`config.mk`:
```
export PLATFORM = asap7
export DESIGN_NAME = fetch_unit
export DESIGN_NICKNAME = d
export VERILOG_FILES = /design/src/rtl/fetch_pkg.sv /design/src/rtl/sync_fifo.sv /design/src/rtl/fetch_unit.sv
export SDC_FILE = /design/constraint.sdc
export NUM_CORES = 1
export LEC_CHECK = 0
export BUFFER_PORTS_ARGS = -buffer_cell BUFx2_ASAP7_75t_R
export CORE_ASPECT_RATIO = 1.25
export CORE_MARGIN = 1
export CORE_UTILIZATION = 50
export CORNER = TC
export CTS_BUF_LIST = BUFx4_ASAP7_75t_R BUFx8_ASAP7_75t_R BUFx16f_ASAP7_75t_R
export CTS_CLUSTER_SIZE = 25
export DETAILED_ROUTE_END_ITERATION = 12
export GPL_ROUTABILITY_DRIVEN = 0
export PLACE_DENSITY = 0.66
export SETUP_SLACK_MARGIN = 40.0
export SLEW_MARGIN = 20
export SYNTH_ARGS = -nofsm -noshare
export SYNTH_HDL_FRONTEND = slang
export SYNTH_HIERARCHICAL = 1
export SYNTH_MINIMUM_KEEP_SIZE = 0
export SYNTH_SLANG_ARGS = --single-unit
```
`constraint.sdc`:
```
# times in ps, capacitances in fF
create_clock -name clk -period 590 [get_ports clk]
set_input_delay 118 -clock clk [delete_from_list [all_inputs] [get_ports clk]]
set_output_delay 118 -clock clk [all_outputs]
set_load 2 [all_outputs]
```
`src/rtl/fetch_pkg.sv`:
```
// Shared types and constants for the instruction fetch stage.
package fetch_pkg;

  localparam int PC_W   = 16;
  localparam int INST_W = 16;

  localparam logic [PC_W-1:0] RESET_PC_DEFAULT = 16'h0000;

  // IDLE: no request out, REQ: live request, DRAIN: request whose data will be dropped
  typedef enum logic [1:0] {
    IDLE  = 2'd0,
    REQ   = 2'd1,
    DRAIN = 2'd2
  } fetch_state_t;

  // Modulo-2^16 PC advance; wraps silently from 16'hFFFF to 16'h0000
  function automatic logic [PC_W-1:0] pc_advance(input logic [PC_W-1:0] pc,
                                                 input logic [PC_W-1:0] step);
    return pc + step;
  endfunction

endpackage

```
`src/rtl/sync_fifo.sv`:
```
// Show-ahead synchronous FIFO. The head is held in its own register so the
// outputs keep the last delivered entry once the FIFO runs empty.
module sync_fifo #(
  parameter int WIDTH = 32,
  parameter int DEPTH = 4
) (
  input  logic                       clk,
  input  logic                       reset,
  input  logic                       push,
  input  logic [WIDTH-1:0]           push_data,
  input  logic                       pop,
  input  logic                       flush,
  output logic [$clog2(DEPTH):0]     count,
  output logic [WIDTH-1:0]           head
);

  localparam int AW = $clog2(DEPTH);
  localparam logic [AW-1:0] PTR_ONE  = AW'(1'b1);
  localparam logic [AW:0]   CNT_ONE  = (AW+1)'(1'b1);
  localparam logic [AW:0]   CNT_ZERO = {(AW+1){1'b0}};
  localparam logic [AW:0]   CNT_FULL = (AW+1)'(DEPTH);

  logic [WIDTH-1:0] mem_r [DEPTH];
  logic [AW-1:0]    rd_ptr_r;
  logic [AW-1:0]    wr_ptr_r;
  logic [AW:0]      count_r;
  logic [WIDTH-1:0] head_r;

  logic             do_push_s;
  logic             do_pop_s;
  logic [AW-1:0]    rd_adv_s;
  logic [AW-1:0]    wr_adv_s;
  logic [AW:0]      cnt_adv_s;
  logic [WIDTH-1:0] head_nxt_s;

  // Qualify push/pop and work out the pointers, count and head after this edge
  always_comb begin
    do_push_s = push & ~flush & (count_r != CNT_FULL);
    do_pop_s  = pop  & ~flush & (count_r != CNT_ZERO);
    if (do_pop_s) begin
      rd_adv_s = rd_ptr_r + PTR_ONE;
    end else begin
      rd_adv_s = rd_ptr_r;
    end
    if (do_push_s) begin
      wr_adv_s = wr_ptr_r + PTR_ONE;
    end else begin
      wr_adv_s = wr_ptr_r;
    end
    case ({do_push_s, do_pop_s})
      2'b10:   cnt_adv_s = count_r + CNT_ONE;
      2'b01:   cnt_adv_s = count_r - CNT_ONE;
      default: cnt_adv_s = count_r;
    endcase
    // The new head is the word just pushed when the read pointer lands on the write slot
    if (flush || (cnt_adv_s == CNT_ZERO)) begin
      head_nxt_s = head_r;
    end else if (do_push_s && (rd_adv_s == wr_ptr_r)) begin
      head_nxt_s = push_data;
    end else begin
      head_nxt_s = mem_r[rd_adv_s];
    end
  end

  // Storage array write; contents are only ever read behind a valid count
  always_ff @(posedge clk) begin
    if (do_push_s) begin
      mem_r[wr_ptr_r] <= push_data;
    end
  end

  // Pointer, count and head register update; flush empties but keeps the head word
  always_ff @(posedge clk or posedge reset) begin
    if (reset) begin
      rd_ptr_r <= {AW{1'b0}};
      wr_ptr_r <= {AW{1'b0}};
      count_r  <= CNT_ZERO;
      head_r   <= {WIDTH{1'b0}};
    end else if (flush) begin
      rd_ptr_r <= {AW{1'b0}};
      wr_ptr_r <= {AW{1'b0}};
      count_r  <= CNT_ZERO;
      head_r   <= head_nxt_s;
    end else begin
      rd_ptr_r <= rd_adv_s;
      wr_ptr_r <= wr_adv_s;
      count_r  <= cnt_adv_s;
      head_r   <= head_nxt_s;
    end
  end

  assign count = count_r;
  assign head  = head_r;

endmodule

```
`src/rtl/fetch_unit.sv`:
```
// Instruction fetch stage: one outstanding RAM request at a time, a small
// prefetch FIFO of {pc, word}, and flush/redirect on a taken branch.
module fetch_unit
  import fetch_pkg::*;
#(
  parameter int               DEPTH    = 4,
  parameter logic [PC_W-1:0]  PC_STEP  = 16'd1,
  parameter logic [PC_W-1:0]  RESET_PC = RESET_PC_DEFAULT
) (
  input  logic              clk,
  input  logic              reset,
  output logic              mem_req,
  output logic [PC_W-1:0]   mem_addr,
  input  logic              mem_ack,
  input  logic [INST_W-1:0] mem_rdata,
  input  logic              br_taken,
  input  logic [PC_W-1:0]   br_target,
  output logic              inst_valid,
  input  logic              inst_ready,
  output logic [INST_W-1:0] inst_data,
  output logic [PC_W-1:0]   inst_pc
);

  localparam int CW = $clog2(DEPTH) + 1;
  localparam logic [CW-1:0] CNT_ONE   = CW'(1'b1);
  localparam logic [CW-1:0] CNT_ZERO  = {CW{1'b0}};
  localparam logic [CW-1:0] DEPTH_CNT = CW'(DEPTH);

  fetch_state_t             state_r;
  logic [PC_W-1:0]          fetch_pc_r;
  logic [PC_W-1:0]          mem_addr_r;
  logic                     mem_req_r;

  logic [CW-1:0]            count_s;
  logic [PC_W+INST_W-1:0]   head_s;
  logic                     push_s;
  logic                     pop_s;
  logic [CW-1:0]            count_after_s;
  logic                     room_s;
  logic [PC_W-1:0]          next_pc_s;

  // Push/pop qualification and the occupancy after this edge, which decides
  // whether another request may be issued without ever overflowing the FIFO
  always_comb begin
    pop_s         = 1'b0;
    push_s        = 1'b0;
    count_after_s = count_s;
    if (br_taken) begin
      count_after_s = CNT_ZERO;
    end else begin
      pop_s  = (count_s != CNT_ZERO) & inst_ready;
      push_s = (state_r == REQ) & mem_ack;
      case ({push_s, pop_s})
        2'b10:   count_after_s = count_s + CNT_ONE;
        2'b01:   count_after_s = count_s - CNT_ONE;
        default: count_after_s = count_s;
      endcase
    end
    room_s    = (count_after_s < DEPTH_CNT);
    next_pc_s = pc_advance(fetch_pc_r, PC_STEP);
  end

  // Request FSM; a request once raised stays up with its address until acked
  always_ff @(posedge clk or posedge reset) begin
    if (reset) begin
      state_r    <= IDLE;
      fetch_pc_r <= RESET_PC;
      mem_addr_r <= RESET_PC;
      mem_req_r  <= 1'b0;
    end else begin
      case (state_r)
        IDLE: begin
          if (br_taken) begin
            fetch_pc_r <= br_target;
          end else if (room_s) begin
            state_r    <= REQ;
            mem_req_r  <= 1'b1;
            mem_addr_r <= fetch_pc_r;
          end
        end
        REQ: begin
          if (mem_ack) begin
            if (br_taken) begin
              // Returned word belongs to the wrong path; restart at the target
              fetch_pc_r <= br_target;
              mem_addr_r <= br_target;
            end else if (room_s) begin
              fetch_pc_r <= next_pc_s;
              mem_addr_r <= next_pc_s;
            end else begin
              fetch_pc_r <= next_pc_s;
              state_r    <= IDLE;
              mem_req_r  <= 1'b0;
            end
          end else if (br_taken) begin
            fetch_pc_r <= br_target;
            state_r    <= DRAIN;
          end
        end
        DRAIN: begin
          if (br_taken) begin
            fetch_pc_r <= br_target;
          end
          if (mem_ack) begin
            state_r   <= IDLE;
            mem_req_r <= 1'b0;
          end
        end
        default: begin
          state_r   <= IDLE;
          mem_req_r <= 1'b0;
        end
      endcase
    end
  end

  sync_fifo #(
    .WIDTH (PC_W + INST_W),
    .DEPTH (DEPTH)
  ) u_fifo (
    .clk       (clk),
    .reset     (reset),
    .push      (push_s),
    .push_data ({mem_addr_r, mem_rdata}),
    .pop       (pop_s),
    .flush     (br_taken),
    .count     (count_s),
    .head      (head_s)
  );

  assign mem_req    = mem_req_r;
  assign mem_addr   = mem_addr_r;
  assign inst_valid = (count_s != CNT_ZERO);
  assign inst_pc    = head_s[PC_W+INST_W-1:INST_W];
  assign inst_data  = head_s[INST_W-1:0];

endmodule

```
; ---- Word level (Yosys, flattened, before mapping)
; Memories as Yosys holds them, arrays and structs flattened. A register that Yosys moved wholly into a read port is not among the register bits.
; Index checks and enable logic that the tools add are counted.
[word_totals]
mem_bits_rw = 128
ff_bits = 42
input_bits = 37
output_inout_bits = 50
memories = 1
[classes]
n_eq_ne = 17
n_lt_le_gt_ge = 1
n_addsub = 5
n_mux = 37
reduce_logical = 12
n_bitwise = 7
[mem_list]
columns = memory, depth, width, read_ports, rd_ports_with_merged_regs, write_ports, line
row1 = u_fifo.mem_r, 4, 32, 1, 1, 1, sync_fifo.sv:23  ; logic [WIDTH-1:0] mem_r [DEPTH];
[ops]
columns = op, count
row1 = $mux 16, 8
row2 = $pmux 16 s2, 2
row3 = $mux 2, 11
row4 = $add 16x1->16 const B, 1
row5 = $ne 3x3->1 const B, 5
row6 = $ne 2x2->1 const B, 6
row7 = $pmux 3 s2, 2
row8 = $reduce_and 6->1, 2
row9 = $mux 1, 10
row10 = $and 1x1->1, 6
row11 = $eq 2x1->1 const B, 3
row12 = $eq 2x2->1 const B, 3
row13 = $mux 3, 2
row14 = $pmux 2 s3, 1
row15 = $reduce_bool 2->1, 3
row16 = $reduce_and 5->1, 1
row17 = $add 2x1->2 const B, 2
row18 = $add 3x1->3 const B, 1
row19 = $logic_not 3->1, 1
row20 = $lt 3x3->1 const B, 1
row21 = $pmux 1 s3, 1
row22 = $reduce_bool 3->1, 1
row23 = $sub 3x1->3 const B, 1
row24 = $logic_not 2->1, 1
row25 = other kinds (4), 4

; ---- Depth between registers and ports, before layout
; Gate-level depths: netlist (run 1).
[depth]
ltp_word = 10
depth_mapped = 13
ltp_nobuf = 9

; ---- Modules after synthesis
; The synthesis (run 1) kept the hierarchy.
[by_module_without_submodules]
columns = module, cells_per_inst, seq_area_each_um2, instances, area_per_inst_um2
row1 = sync_fifo, 970, 52.109, 1, 136.090
row2 = fetch_unit, 289, 13.268, 1, 37.048

; ---- Least setup slack after synthesis (run 1)
; OpenSTA, ideal clock, no wires.
[synth_path]
kind = input port to flip-flop
from = input port br_taken
to = register u_fifo.head_r[31], in the netlist u_fifo/head[31] (read register of u_fifo.mem_r)
path_stages = 13
setup_slack_ps = 67.1
path_buffers = 5
arrival_time_ps = 503.8
t_required_ps = 570.9
setup_ps = 19.1
cell_sequence = INVx1 BUFx2 BUFx3 AND3x1 BUFx3 INVx1 OR4x1 NAND2x1 OA21x2 BUFx2 BUFx3 OA31x2 OA31x2
[synth_via]
elab_chain_len = 8
elab_cells_between_ends = 14
classes_between = 2 x eq/ne / 4 x mux / 5 x bitwise / 3 x reduce/logical
[synth_rtl]
columns = element, line
row1 = start: declaration, fetch_unit.sv:16  ; input logic br_taken,
row2 = $mux 1 *, fetch_unit.sv:48  ; if (br_taken) begin
row3 = via pop_s, fetch_unit.sv:37  ; logic pop_s;
row4 = $and 1x1->1 * (2 in a row), sync_fifo.sv:39  ; do_pop_s = pop & ~flush & (count_r != CNT_ZERO);
row5 = $eq 2x1->1 or $eq 2x2->1 (tied branches), sync_fifo.sv:50  ; case ({do_push_s, do_pop_s})
row6 = $pmux 3 s2, sync_fifo.sv:50
row7 = $logic_not 3->1, sync_fifo.sv:56  ; if (flush || (cnt_adv_s == CNT_ZERO)) begin
row8 = $logic_or 1x1->1, sync_fifo.sv:56
row9 = $logic_not 1->1 (no line), --
row10 = end: declaration, sync_fifo.sv:27  ; logic [WIDTH-1:0] head_r;
; The timed path passes the listed nets; every way through them passes the cells marked *.
; A chain may end at the register's enable or synchronous reset.

; ---- Worst setup path in the final report (run 1)
[layout_path]
from = register u_fifo.count_r[2], in the netlist u_fifo/count[2]
to = register u_fifo.head_r[6], in the netlist u_fifo/head[6] (read register of u_fifo.mem_r)
[layout_via]
elab_chain_len = 10
elab_cells_between_ends = 16
classes_between = 2 x add/sub / 3 x eq/ne / 3 x mux / 4 x bitwise / 4 x reduce/logical
[layout_rtl]
columns = element, line
row1 = start: declaration, sync_fifo.sv:26  ; logic [AW:0] count_r;
row2 = start signal: assignment, sync_fifo.sv:87  ; count_r <= cnt_adv_s;
row3 = $reduce_bool 3->1 *, fetch_unit.sv:51  ; pop_s = (count_s != CNT_ZERO) & inst_ready;
row4 = $and 1x1->1 *, fetch_unit.sv:51
row5 = $mux 1 *, fetch_unit.sv:48
row6 = via pop_s, fetch_unit.sv:37
row7 = $and 1x1->1 * (2 in a row), sync_fifo.sv:39
row8 = $eq 2x1->1 or $eq 2x2->1 (tied branches), sync_fifo.sv:50
row9 = $pmux 3 s2, sync_fifo.sv:50
row10 = $logic_not 3->1, sync_fifo.sv:56
row11 = $logic_or 1x1->1, sync_fifo.sv:56
row12 = $logic_not 1->1 (no line), --
; Marks and branches as above.

==> summary.md, run 1 <==
| Metric | Value |
|---|---|
| Internal power component | 1.045 mW |
| DIE AREA | 425.1 um^2 |
| Largest net degree at the start of global routing | 83 |
| Synth top area share | 21.56% |
| Final hold viol count | 0 |
| Pwr Total | 1.505 mW |
| Relative slew margins | 35.84% |
| FF-to-FF setup slack | 98 ps |
| Clock sinks | 202 |
| WHS Path Cells | 2 |
| Starting Density | 50.90% |
| Clock root buffer master | BUFx4 |
| Seq cells post-synth | 202 |
| Register share of total power | 43.4% |
| Max clock buf depth | 3 |
| P per Cell Area | 8040 nW/um^2 |
| Port Buffers | 86 |
| First-pass GRT wire length | 5723 um |
| Slew Limit Fails | 0 |
| Clock Skews | 7.435 ps |
| Post-cts resize count | 0 |
| Yosys warnings | 33 |
| Worst Tran Pin Value | 205.3 ps |
| Num CTS Buffers | 26 |
| Detailed-router iteration count before antenna repair | 4 |
| Reg clk slew, reported paths | 17 ps |
| Iter 0 DRT Violations | 246 |
| Most used DFF post-synth | DFFHQNx1 |
| Syn Std Cell Area | 173.1 um^2 |
| Register area share after synthesis | 37.76% |
| H-tree depth | 1 |
| Status | complete, no violations |
| DRT antenna net count | 0 |
| Most frequent cells in the layout | DFFHQNx1, AO21x1, NAND2x1 |
| Wirelength per Cell | 2.402 um |
| Worst hold slack | 48.11 ps |
| FP Rows | 76 |
| Crit-path max FO | 35 |
| Setup bufs post-CTS | 0 |
| Reg-to-reg endpoint | u_fifo/head[6] |
| Maximum VDD drop | 0.003627 V |
| Top cells by area, synth | DFFHQNx1, DFFASRHQNx1, OA31x2, OA211x2, AO21x1 |
| Logic gate share of total power | 32.4% |
| Total Routed Length | 3641 um |
| Setup TNS | 0 ps |
| Clock latency at the later pin of the worst-skew pair | 100 ps |
| Most common cell after layout, fill and taps aside | DFFHQNx1 |
| Critical path arrival | 584 ps |
| Synthesized instance count | 1259 |
| Grt ovf | 0 |
| Num ports | 87 |
| Worst hold endpoint | u_fifo/mem_r[3][8] |
| Number of global-route vias before repair | 11140 |
| CTS tree | built |
| Static Leak | 149.7 nW |
| Fmax | 2031 MHz |
| Reg2reg start | u_fifo/count[2] |
| Worst path required time | 681 ps |
| HP Class | input port to register |
| Die X | 18.64 um |
| Sw Pwr | 459.0 uW |
| DP Wirelength | 2270 um |
| Switching Fraction | 30.51% |
| Asr flop ratio synth | 36.63% |
| Post-synth cell types | 44 |
| Total global-route track usage | 10.09% |
| RSZ-0062 raised after global routing | no |
| Minimum clock period | 492.3 ps |
| Clock group share of total power | 24.2% |
| Die height | 22.80 um |
| Worst Setup End Kind | register |
| Synth-to-Final Area Change | 8.093% |
| Worst Reg-to-Reg Cells | 10 |
| Hold_sp | mem_rdata[8] |
| Hold buffer count at CTS | 0 |
| Vias per cell | 8.057 |
| Drt drc | 0 |
| Mean post-synth cell area | 0.1375 um^2 |
| Final layout net count | 1381 |
| DR vias | 12210 |
| Final setup violation count | 0 |
| Period utilisation layout | 83.44% |
| Crit path kind | register to register |
| Startpoint types | register |
| N_diodes | 0 |
| Core region area | 340.2 um^2 |
| Largest area contributor in the netlist | DFFHQNx1 |
| Share of layout cells above drive strength 1 | 33.72% |
| Max Cap Violations | 0 |
==> area by class of cell <==
cell class,instances,area (um^2)
Clock buffer,40,6.415
Clock inverter,8,0.5686
Fill cell,1743,153.0
Inverter,92,4.053
Multi-Input combinational cell,831,93.56
Sequential cell,202,65.38
Tap cell,152,4.432
Tie cell,74,3.237
Timing Repair Buffer,117,9.506
==> kinds of logic after synthesis <==
| logic type | count (synthesis) | synth area share, % |
|---|---|---|
| AO/OA/AOI/OAI | 454 | 32.97 |
| AND/OR/NAND/NOR | 367 | 20.13 |
| buffers and inverters | 224 | 8.160 |
| flip-flops | 202 | 37.76 |
| XOR/XNOR | 10 | 0.9347 |
| other | 2 | 0.05053 |
==> power groups by stage <==
stage               Sequential [mW]  Clock, mW  Combinational (mW)
global placement              0.663          0               0.486
global route                  0.660      0.381               0.513
CTS                           0.653      0.368               0.490
finish                        0.653      0.364               0.487
detailed placement            0.664          0               0.489
floorplan                     0.648          0               0.408
==> critical path, stage by stage, from the launching register on <==
cell	delay, ps
DFFASRHQNx1	84
INVx1	43
OR3x1	29
AND3x1	30
INVx1	13
OR4x1	53
XNOR2x1	23
XNOR2x2	62
BUFx10	45
OR4x1	45
OA211x2	38
==> synthesized netlist by cell type (all sizes together), types with 17 or more instances <==
cell / number
NAND2: 109
BUF: 132
AOI21: 17
OA211: 96
AND2: 22
NOR2: 82
OAI22: 34
OA21: 82
OR4: 34
DFFHQN: 128
OR5: 60
DFFASRHQN: 74
AO21: 116
OA31: 58
OR3: 20
INV: 92
AND3: 18
==> registers in the layout (all words and copies together) (netlist names) <==
name,flops
u_fifo/count,3
u_fifo/wr_ptr_r,2
state_r,2
fetch_pc_r,16
u_fifo/head,32
u_fifo/mem_r,128
mem_addr,16
mem_req,1
u_fifo/rd_ptr_r,2
==> worst max path at each step <==
stage / startpoint / endpoint
floorplan: br_taken / u_fifo/head[31]
global placement: br_taken / u_fifo/head[6]
detailed placement: br_taken / u_fifo/head[31]
CTS: u_fifo/count[2] / u_fifo/head[31]
global route: u_fifo/count[2] / u_fifo/head[4]
finish: u_fifo/count[2] / u_fifo/head[6]
==> stage by stage <==
| step | util (%) | instances | area, um^2 | setup slack [ps] |
|---|---|---|---|---|
| 4_1_cts | 55.01 | 1516 | 187.1 | 108.8 |
| 5_1_grt | 55.01 | 1516 | 187.1 | 87.44 |
| 2_1_floorplan | - | 1331 | 176.3 | 67.11 |
| 3_3_place_gp | 52.96 | 1468 | 180.2 | 93.42 |
| 3_5_place_dp | 52.96 | 1468 | 180.2 | 92.05 |
| 6_report | 55.01 | 1516 | 187.1 | 97.73 |
==> per-layer routing <==
layer	vias to the layer above	track usage (%)	wire length, um
M1	4674	-	-
M2	6923	21.75	1368
M3	535	22.97	1957
M4	82	2.008	243
M5	0	1.806	72
M6	0	0	0
M7	-	0	0
No activity file was read; power rests on OpenSTA's default activity.
==> run 2: changes to the inputs <==
--- a/config.mk
+++ b/config.mk
@@ -5,6 +5,7 @@
 export SDC_FILE = /design/constraint.sdc
 export NUM_CORES = 1
 export LEC_CHECK = 0
+export ABC_AREA = 1
 export BUFFER_PORTS_ARGS = -buffer_cell BUFx2_ASAP7_75t_R
 export CORE_ASPECT_RATIO = 1.25
 export CORE_MARGIN = 1
@@ -14,7 +15,7 @@
 export CTS_CLUSTER_SIZE = 25
 export DETAILED_ROUTE_END_ITERATION = 12
 export GPL_ROUTABILITY_DRIVEN = 0
-export PLACE_DENSITY = 0.66
+export PLACE_DENSITY = 0.68
 export SETUP_SLACK_MARGIN = 40.0
 export SLEW_MARGIN = 20
 export SYNTH_ARGS = -nofsm -noshare
==> constraint.sdc (replaced) <==
# times in ps, capacitances in fF
create_clock -name clk -period 440 [get_ports clk]
set_input_delay 88 -clock clk [delete_from_list [all_inputs] [get_ports clk]]
set_output_delay 88 -clock clk [all_outputs]
set_load 2 [all_outputs]
==> run 2 against run 1 <==
- register-to-register slack lost 54 ps
- core utilization grew 3.2 points
- critical path depth grew 4
- clock skew is 0.59 ps higher
- critical endpoint is now u_fifo/head[4]
- first-iteration DRC count is 0.81% lower
- power grew 78%
- via count up 3.8%
- critical path type unchanged
- sequential power increased by 36%
- final area increased by 14%
==> summary.md, run 2 <==
| Metric | Value |
|---|---|
| Status | complete, no violations |
| Crit-path max FO | 64 |
| Max Cap Violations | 0 |
| First-pass GRT wire length | 6132 um |
| Internal power component | 1.613 mW |
| Post-route cell area | 214.0 um^2 |
| Static Leak | 178.6 nW |
| Largest area contributor in the netlist | DFFHQNx1 |
| Vias per cell | 6.920 |
| Core region area | 367.4 um^2 |
| Worst path required time | 512 ps |
| Worst Setup End Kind | register |
| Synth-to-Final Area Change | 14.65% |
| Port Buffers | 86 |
| FF-to-FF setup slack | 43 ps |
| Biggest register | u_fifo/mem_r |
| RSZ-0062 raised after global routing | yes |
| Critical path arrival | 469 ps |
| DR vias | 12680 |
| Total Routed Length | 3895 um |
| Switching Fraction | 39.81% |
| Starting Density | 50.80% |
| Slowest stage delay, CP | 67 ps |
| H-tree depth | 1 |
| Reg clk slew, reported paths | 18 ps |
| Drt drc | 0 |
| Most common cell after layout, fill and taps aside | INVx1 |
| Asr flop ratio synth | 36.63% |
| Num CTS Buffers | 14 |
| CTS tree | built |
| Register area share after synthesis | 35.03% |
| Minimum clock period | 396.7 ps |
| Largest net degree at the start of global routing | 66 |
| Crit path kind | register to register |
| Compound-cell area share of the yosys netlist | 23.95% |
| Total global-route track usage | 10.38% |
| Synth top area share | 20.00% |
| Worst Tran Pin Value | 188.3 ps |
| Largest family of logic cells by synthesized area | simple AND/OR/NAND/NOR gates |
| P per Cell Area | 12520 nW/um^2 |
| Logic gate share of total power | 49.8% |
| DP Wirelength | 2574 um |
| Wirelength per Cell | 2.126 um |
| Slowest cell on crit path | DFFASRHQNx1 |
| Die X | 19.28 um |
| DIE AREA | 455.1 um^2 |
| Simple-gate area share of the yosys netlist | 29.35% |
| Synthesized instance count | 1499 |
| Clock root buffer master | BUFx8 |
| Final hold viol count | 0 |
| Critical Path Sink | u_fifo/head[4] |
| Most used DFF post-synth | DFFHQNx1 |
| Top cells by area, synth | DFFHQNx1, DFFASRHQNx1, NAND3x1, NOR2x1, OAI21x1 |
| Most frequent cells in the layout | INVx1, NOR2x1, AO21x1 |
| Iter 0 DRT Violations | 244 |
| Filler cell count | 1975 |
| Final setup violation count | 0 |
| Detailed-router iteration count before antenna repair | 4 |
| Post-synth cell types | 37 |
| Worst setup path start | u_fifo/count[0] |
| Mean post-synth cell area | 0.1245 um^2 |
| Largest delay share family, worst path | simple AND/OR/NAND/NOR gates |
| Adder-cell share of the synthesized area | 0% |
| HP Class | input port to register |
| Maximum VDD drop | 0.004146 V |
| Reg2reg start | u_fifo/count[0] |
| Buf/Inv on CP | 3 |
| Clock latency at the later pin of the worst-skew pair | 83 ps |
| Worst Reg-to-Reg Cells | 14 |
| Register share of total power | 33.2% |
| Setup TNS | 0 ps |
| N_diodes | 0 |
| Yosys warnings | 33 |
| Reg-to-reg endpoint | u_fifo/head[4] |
| Max clock buf depth | 3 |
| Sw Pwr | 1.067 mW |
| Final core utilization | 58.24% |
| Placed Area | 199.0 um^2 |
| Final layout net count | 1703 |
| Max FFs per register | 128 |
| Syn Std Cell Area | 186.7 um^2 |
| Slew Limit Fails | 0 |
| CP Cell Sequence | INVx2 > NOR2x2 > AOI21x1 > AND2x4 > INVx4 > NOR3x2 > NAND2x2 > BUFx24 > NAND3x1 > AOI21x1 > NOR2x1 > NAND2x2 > NAND2x1 > OAI21x1 |
| Synthesized-area fraction occupied by xor and xnor cells | 0.5155% |
| Top-count cell post-synth | INVx1 |
| Clock group share of total power | 17.1% |
| Most instantiated cells after synthesis | INVx1, NOR2x1, AO21x1 |
| WP depth | 14 |
| Clock Skews | 8.024 ps |
| Grt ovf | 0 |
| Num ports | 87 |
| Period utilisation layout | 90.15% |
| Die height | 23.60 um |
| Relative slew margins | 41.15% |
| Number of global-route vias before repair | 11870 |
| FP Rows | 79 |
| Startpoint types | register |
| Seq cells post-synth | 202 |
| Clock sinks | 202 |
| Fmax | 2521 MHz |
| DRT antenna net count | 0 |
| Share of layout cells above drive strength 1 | 18.34% |
run 2: cell count changes after synthesis, moves of 23 or more:
cell	before	now
AND3x1	17	40
AO21x1	116	172
AOI21x1	17	94
BUFx2	114	68
INVx1	92	256
NAND3x1	3	136
NOR2x1	82	188
OA211x2	96	2
OA21x2	82	8
OA31x2	58	0
OAI21x1	9	133
OAI22x1	34	2
OR4x1	32	1
OR5x1	60	0
run 2: through the flow:
step | cells | hold WS (ps) | power, mW | setup slack (ps)
after floorplan | 1571 | 54.68 | 1.922 | 11.31
after global placement | 1768 | 58.38 | 2.097 | 3.065
after detailed placement | 1768 | 58.71 | 2.105 | 1.583
after CTS | 1803 | 28.19 | 2.622 | 42.26
after global routing | 1832 | 25.74 | 2.777 | 27.08
final | 1832 | 28.49 | 2.680 | 43.32
run 2: logic make-up after synthesis:
kind of cell,after synthesis
compound gates,424
flops,202
other cells,2
buf+inv,365
xor+xnor,6
simple gates,500
run 2: how the worst min path moves through the flow:
stage                        startpoint             endpoint  cells after the start
after global routing      mem_rdata[14]  u_fifo/mem_r[0][14]                      2
final                     mem_rdata[14]  u_fifo/mem_r[0][14]                      2
after global placement      mem_addr[9]          mem_addr[9]                      1
after detailed placement    mem_addr[9]          mem_addr[9]                      1
after floorplan             mem_addr[9]          mem_addr[9]                      1
after CTS                 mem_rdata[14]  u_fifo/mem_r[0][14]                      2
run 2: layout make-up:
type	instances	area, um^2	area share [%]
Clock inverter	4	0.5832	0.2725
Tap cell	158	4.607	2.153
Inverter	264	11.90	5.559
Clock buffer	20	5.176	2.419
Timing Repair Buffer	180	18.98	8.870
Tie cell	74	3.237	1.512
Multi-Input combinational cell	930	104.1	48.66
Sequential cell	202	65.38	30.55
run 2: per-layer routing:
| layer | track usage (%) | share of wire, % | routed length, um | up-vias |
|---|---|---|---|---|
| M7 | 0 | 0 | 0 | - |
| M6 | 0 | 0 | 0 | 0 |
| M5 | 1.273 | 1.3 | 51 | 0 |
| M4 | 1.863 | 8.5 | 333 | 48 |
| M3 | 23.29 | 53 | 2069 | 589 |
| M2 | 23.61 | 37 | 1440 | 7036 |
| M1 | - | - | - | 5005 |
run 2: what timing repair did:
item | CTS | global route
cloned | 2 | 2
setup endpoints to repair | 32 | 32
hold buffers | 0 | 0
setup buffers | 9 | 27
pin swaps | 10 | 35
resized for setup | 34 | 38
run 2: power groups by stage:
stage / sequential (mW) / clock (mW) / combinational, mW
finish: 0.888 / 0.458 / 1.33
global route: 0.897 / 0.478 / 1.40
CTS: 0.890 / 0.462 / 1.27
detailed placement: 0.906 / 0 / 1.20
global placement: 0.904 / 0 / 1.19
floorplan: 0.900 / 0 / 1.02
==> run 3: changes to the inputs <==
--- a/config.mk
+++ b/config.mk
@@ -16,6 +16,7 @@
 export DETAILED_ROUTE_END_ITERATION = 12
 export GPL_ROUTABILITY_DRIVEN = 0
 export PLACE_DENSITY = 0.68
+export REMOVE_ABC_BUFFERS = 1
 export SETUP_SLACK_MARGIN = 40.0
 export SLEW_MARGIN = 20
 export SYNTH_ARGS = -nofsm -noshare
==> run 3 against run 2 <==
- fmax fell by 0.35%
- core utilization fell by 1.4 points
- register-to-register slack barely moved
- hold slack improved by 3.4 ps
- clock-buffer cell count fell by 3
- global-route usage fell by 0.23 points
- worst setup slack got worse by 1.4 ps
- sequential power barely moved
- wire length fell by 1.6%
- critical path type unchanged
- critical endpoint is now u_fifo/head[6]
- largest power group unchanged
==> summary.md, run 3 (same netlist as run 2, synthesis figures left out) <==
| Metric | Value |
|---|---|
| Status | complete, no violations |
| Worst setup path start | state_r[0] |
| DIE AREA | 455.1 um^2 |
| RSZ-0062 raised after global routing | yes |
| Final core utilization | 56.82% |
| Sw Pwr | 1.017 mW |
| Share of layout cells above drive strength 1 | 16.38% |
| Num ports | 87 |
| Logic gate share of total power | 48.7% |
| Clock group share of total power | 16.1% |
| Minimum clock period | 398.1 ps |
| Fmax | 2512 MHz |
| Crit path kind | register to register |
| Final layout net count | 1692 |
| Relative slew margins | 45.82% |
| N_diodes | 0 |
| FF-to-FF setup slack | 42 ps |
| Die X | 19.28 um |
| DRT antenna net count | 0 |
| HP Class | input port to register |
| Synth-to-Final Area Change | 11.86% |
| Clock latency at the later pin of the worst-skew pair | 81 ps |
| Crit-path max FO | 24 |
| Max FFs per register | 128 |
| Reg-to-reg endpoint | u_fifo/head[6] |
| Final setup violation count | 0 |
| First-pass GRT wire length | 5993 um |
| Startpoint types | register |
| WL M2 | 1436 um |
| Internal power component | 1.506 mW |
| Total global-route track usage | 10.14% |
| Post-route cell area | 208.8 um^2 |
| Largest net degree at the start of global routing | 53 |
| Max clock buf depth | 3 |
| Most common cell after layout, fill and taps aside | INVx1 |
| Period utilisation layout | 90.47% |
| Critical path arrival | 469 ps |
| Register share of total power | 35.3% |
| CTS tree | built |
| Hold_sp | br_target[8] |
| Port Buffers | 86 |
| Reg clk slew, reported paths | 17 ps |
| Wirelength per Cell | 2.108 um |
| Worst Setup End Kind | register |
| Placed Area | 198.6 um^2 |
| Drt drc | 0 |
| Maximum VDD drop | 0.003635 V |
| Clock sinks | 202 |
| Vias per cell | 6.960 |
| Worst Reg-to-Reg Cells | 14 |
| M3 routed WL | 2020 um |
| Most frequent cells in the layout | INVx1, NOR2x1, AO21x1 |
| Worst path required time | 510 ps |
| Final hold viol count | 0 |
| Total Routed Length | 3834 um |
| Critical Path Sink | u_fifo/head[6] |
| Detailed-router iteration count before antenna repair | 4 |
| P per Cell Area | 12090 nW/um^2 |
| Reg2reg start | state_r[0] |
| Grt ovf | 0 |
| Max Cap Violations | 0 |
| Switching Fraction | 40.31% |
| Clock root buffer master | BUFx8 |
| Biggest register | u_fifo/mem_r |
| Non-Filler Instances | 1819 |
| Die height | 23.60 um |
| FP Rows | 79 |
| Static Leak | 169.6 nW |
| H-tree depth | 1 |
| DR vias | 12660 |
| Number of global-route vias before repair | 11650 |
| Iter 0 DRT Violations | 223 |
| Core region area | 367.4 um^2 |
| Hold buffer count at CTS | 0 |
| Slew Limit Fails | 0 |
| Worst Tran Pin Value | 173.4 ps |
| Starting Density | 50.80% |
| M4 routed WL | 328 um |
| DP Cell Count | 1775 |
| Num CTS Buffers | 13 |
| DP Wirelength | 2553 um |
| Clock Skews | 6.901 ps |
run 3: changes by cell type in the layout (fill, tap and decap cells not counted), sizes merged:
cell / change
AND2: +2
BUF: -15
CKINVDC: -1
INV: +1
run 3: stage by stage:
| stage | setup slack [ps] | power (mW) | hold slack (ps) | setup TNS (ps) |
|---|---|---|---|---|
| 5_1_grt | 33.66 | 2.620 | 28.25 | 0 |
| 3_3_place_gp | 4.185 | 2.075 | 58.35 | 0 |
| 2_1_floorplan | -1033 | 1.863 | 54.93 | -47857 |
| 6_report | 41.92 | 2.524 | 31.85 | 0 |
| 4_1_cts | 41.38 | 2.497 | 29.19 | 0 |
| 3_5_place_dp | 1.691 | 2.085 | 58.91 | 0 |
run 3: power groups by stage:
stage	logic (mW)	clock network (mW)	registers, mW
after global placement	1.17	0	0.908
after floorplan	0.960	0	0.903
after CTS	1.19	0.410	0.894
final	1.23	0.406	0.890
after global routing	1.30	0.426	0.898
after detailed placement	1.18	0	0.910
run 3: how the worst min path moves through the flow:
stage                      to  slack (ps)  depth (start not counted)
2_1_floorplan     mem_addr[9]          55                          1
6_report        fetch_pc_r[8]          32                          3
3_3_place_gp      mem_addr[9]          58                          1
5_1_grt         fetch_pc_r[8]          28                          3
4_1_cts        fetch_pc_r[13]          29                          3
3_5_place_dp      mem_addr[9]          59                          1
run 3: critical path, stage by stage (launching register included):
cell and delay (ps):
DFFASRHQNx1 60, BUFx6f 26, NOR2x2 12, AND3x2 33, INVx1 12, NOR2x1 13, OAI21x1 19, BUFx6f 22
NOR2x2 12, NAND2x1 14, AND2x2 24, OR2x6 29, BUFx16f 23, NAND3x2 41, OAI21x1 16
run 3: routing by layer:
metal  part of all wire [%]  track usage (%)
M6                        0                0
M5                      1.2            1.273
M3                       53            22.51
M7                        0                0
M2                       37            23.38
M4                      8.6            1.784
run 3: cell type report:
| type | count | area (um^2) |
|---|---|---|
| tie cells | 74 | 3.237 |
| clock buffers | 17 | 4.359 |
| flip-flops and latches | 202 | 65.38 |
| multi-input cells | 932 | 102.7 |
| clock inverters | 4 | 0.3208 |
| repair buffers | 168 | 16.37 |
| well taps | 158 | 4.607 |
| inverters | 264 | 11.81 |
| fillers | 2031 | 158.6 |
run 3: repair_timing:
action / 4_1_cts / 5_1_grt
endpoints found under the setup margin: 32 / 33
gates resized for setup: 19 / 33
pin swaps: 4 / 12
gates cloned: 1 / 4
setup buffers: 2 / 16
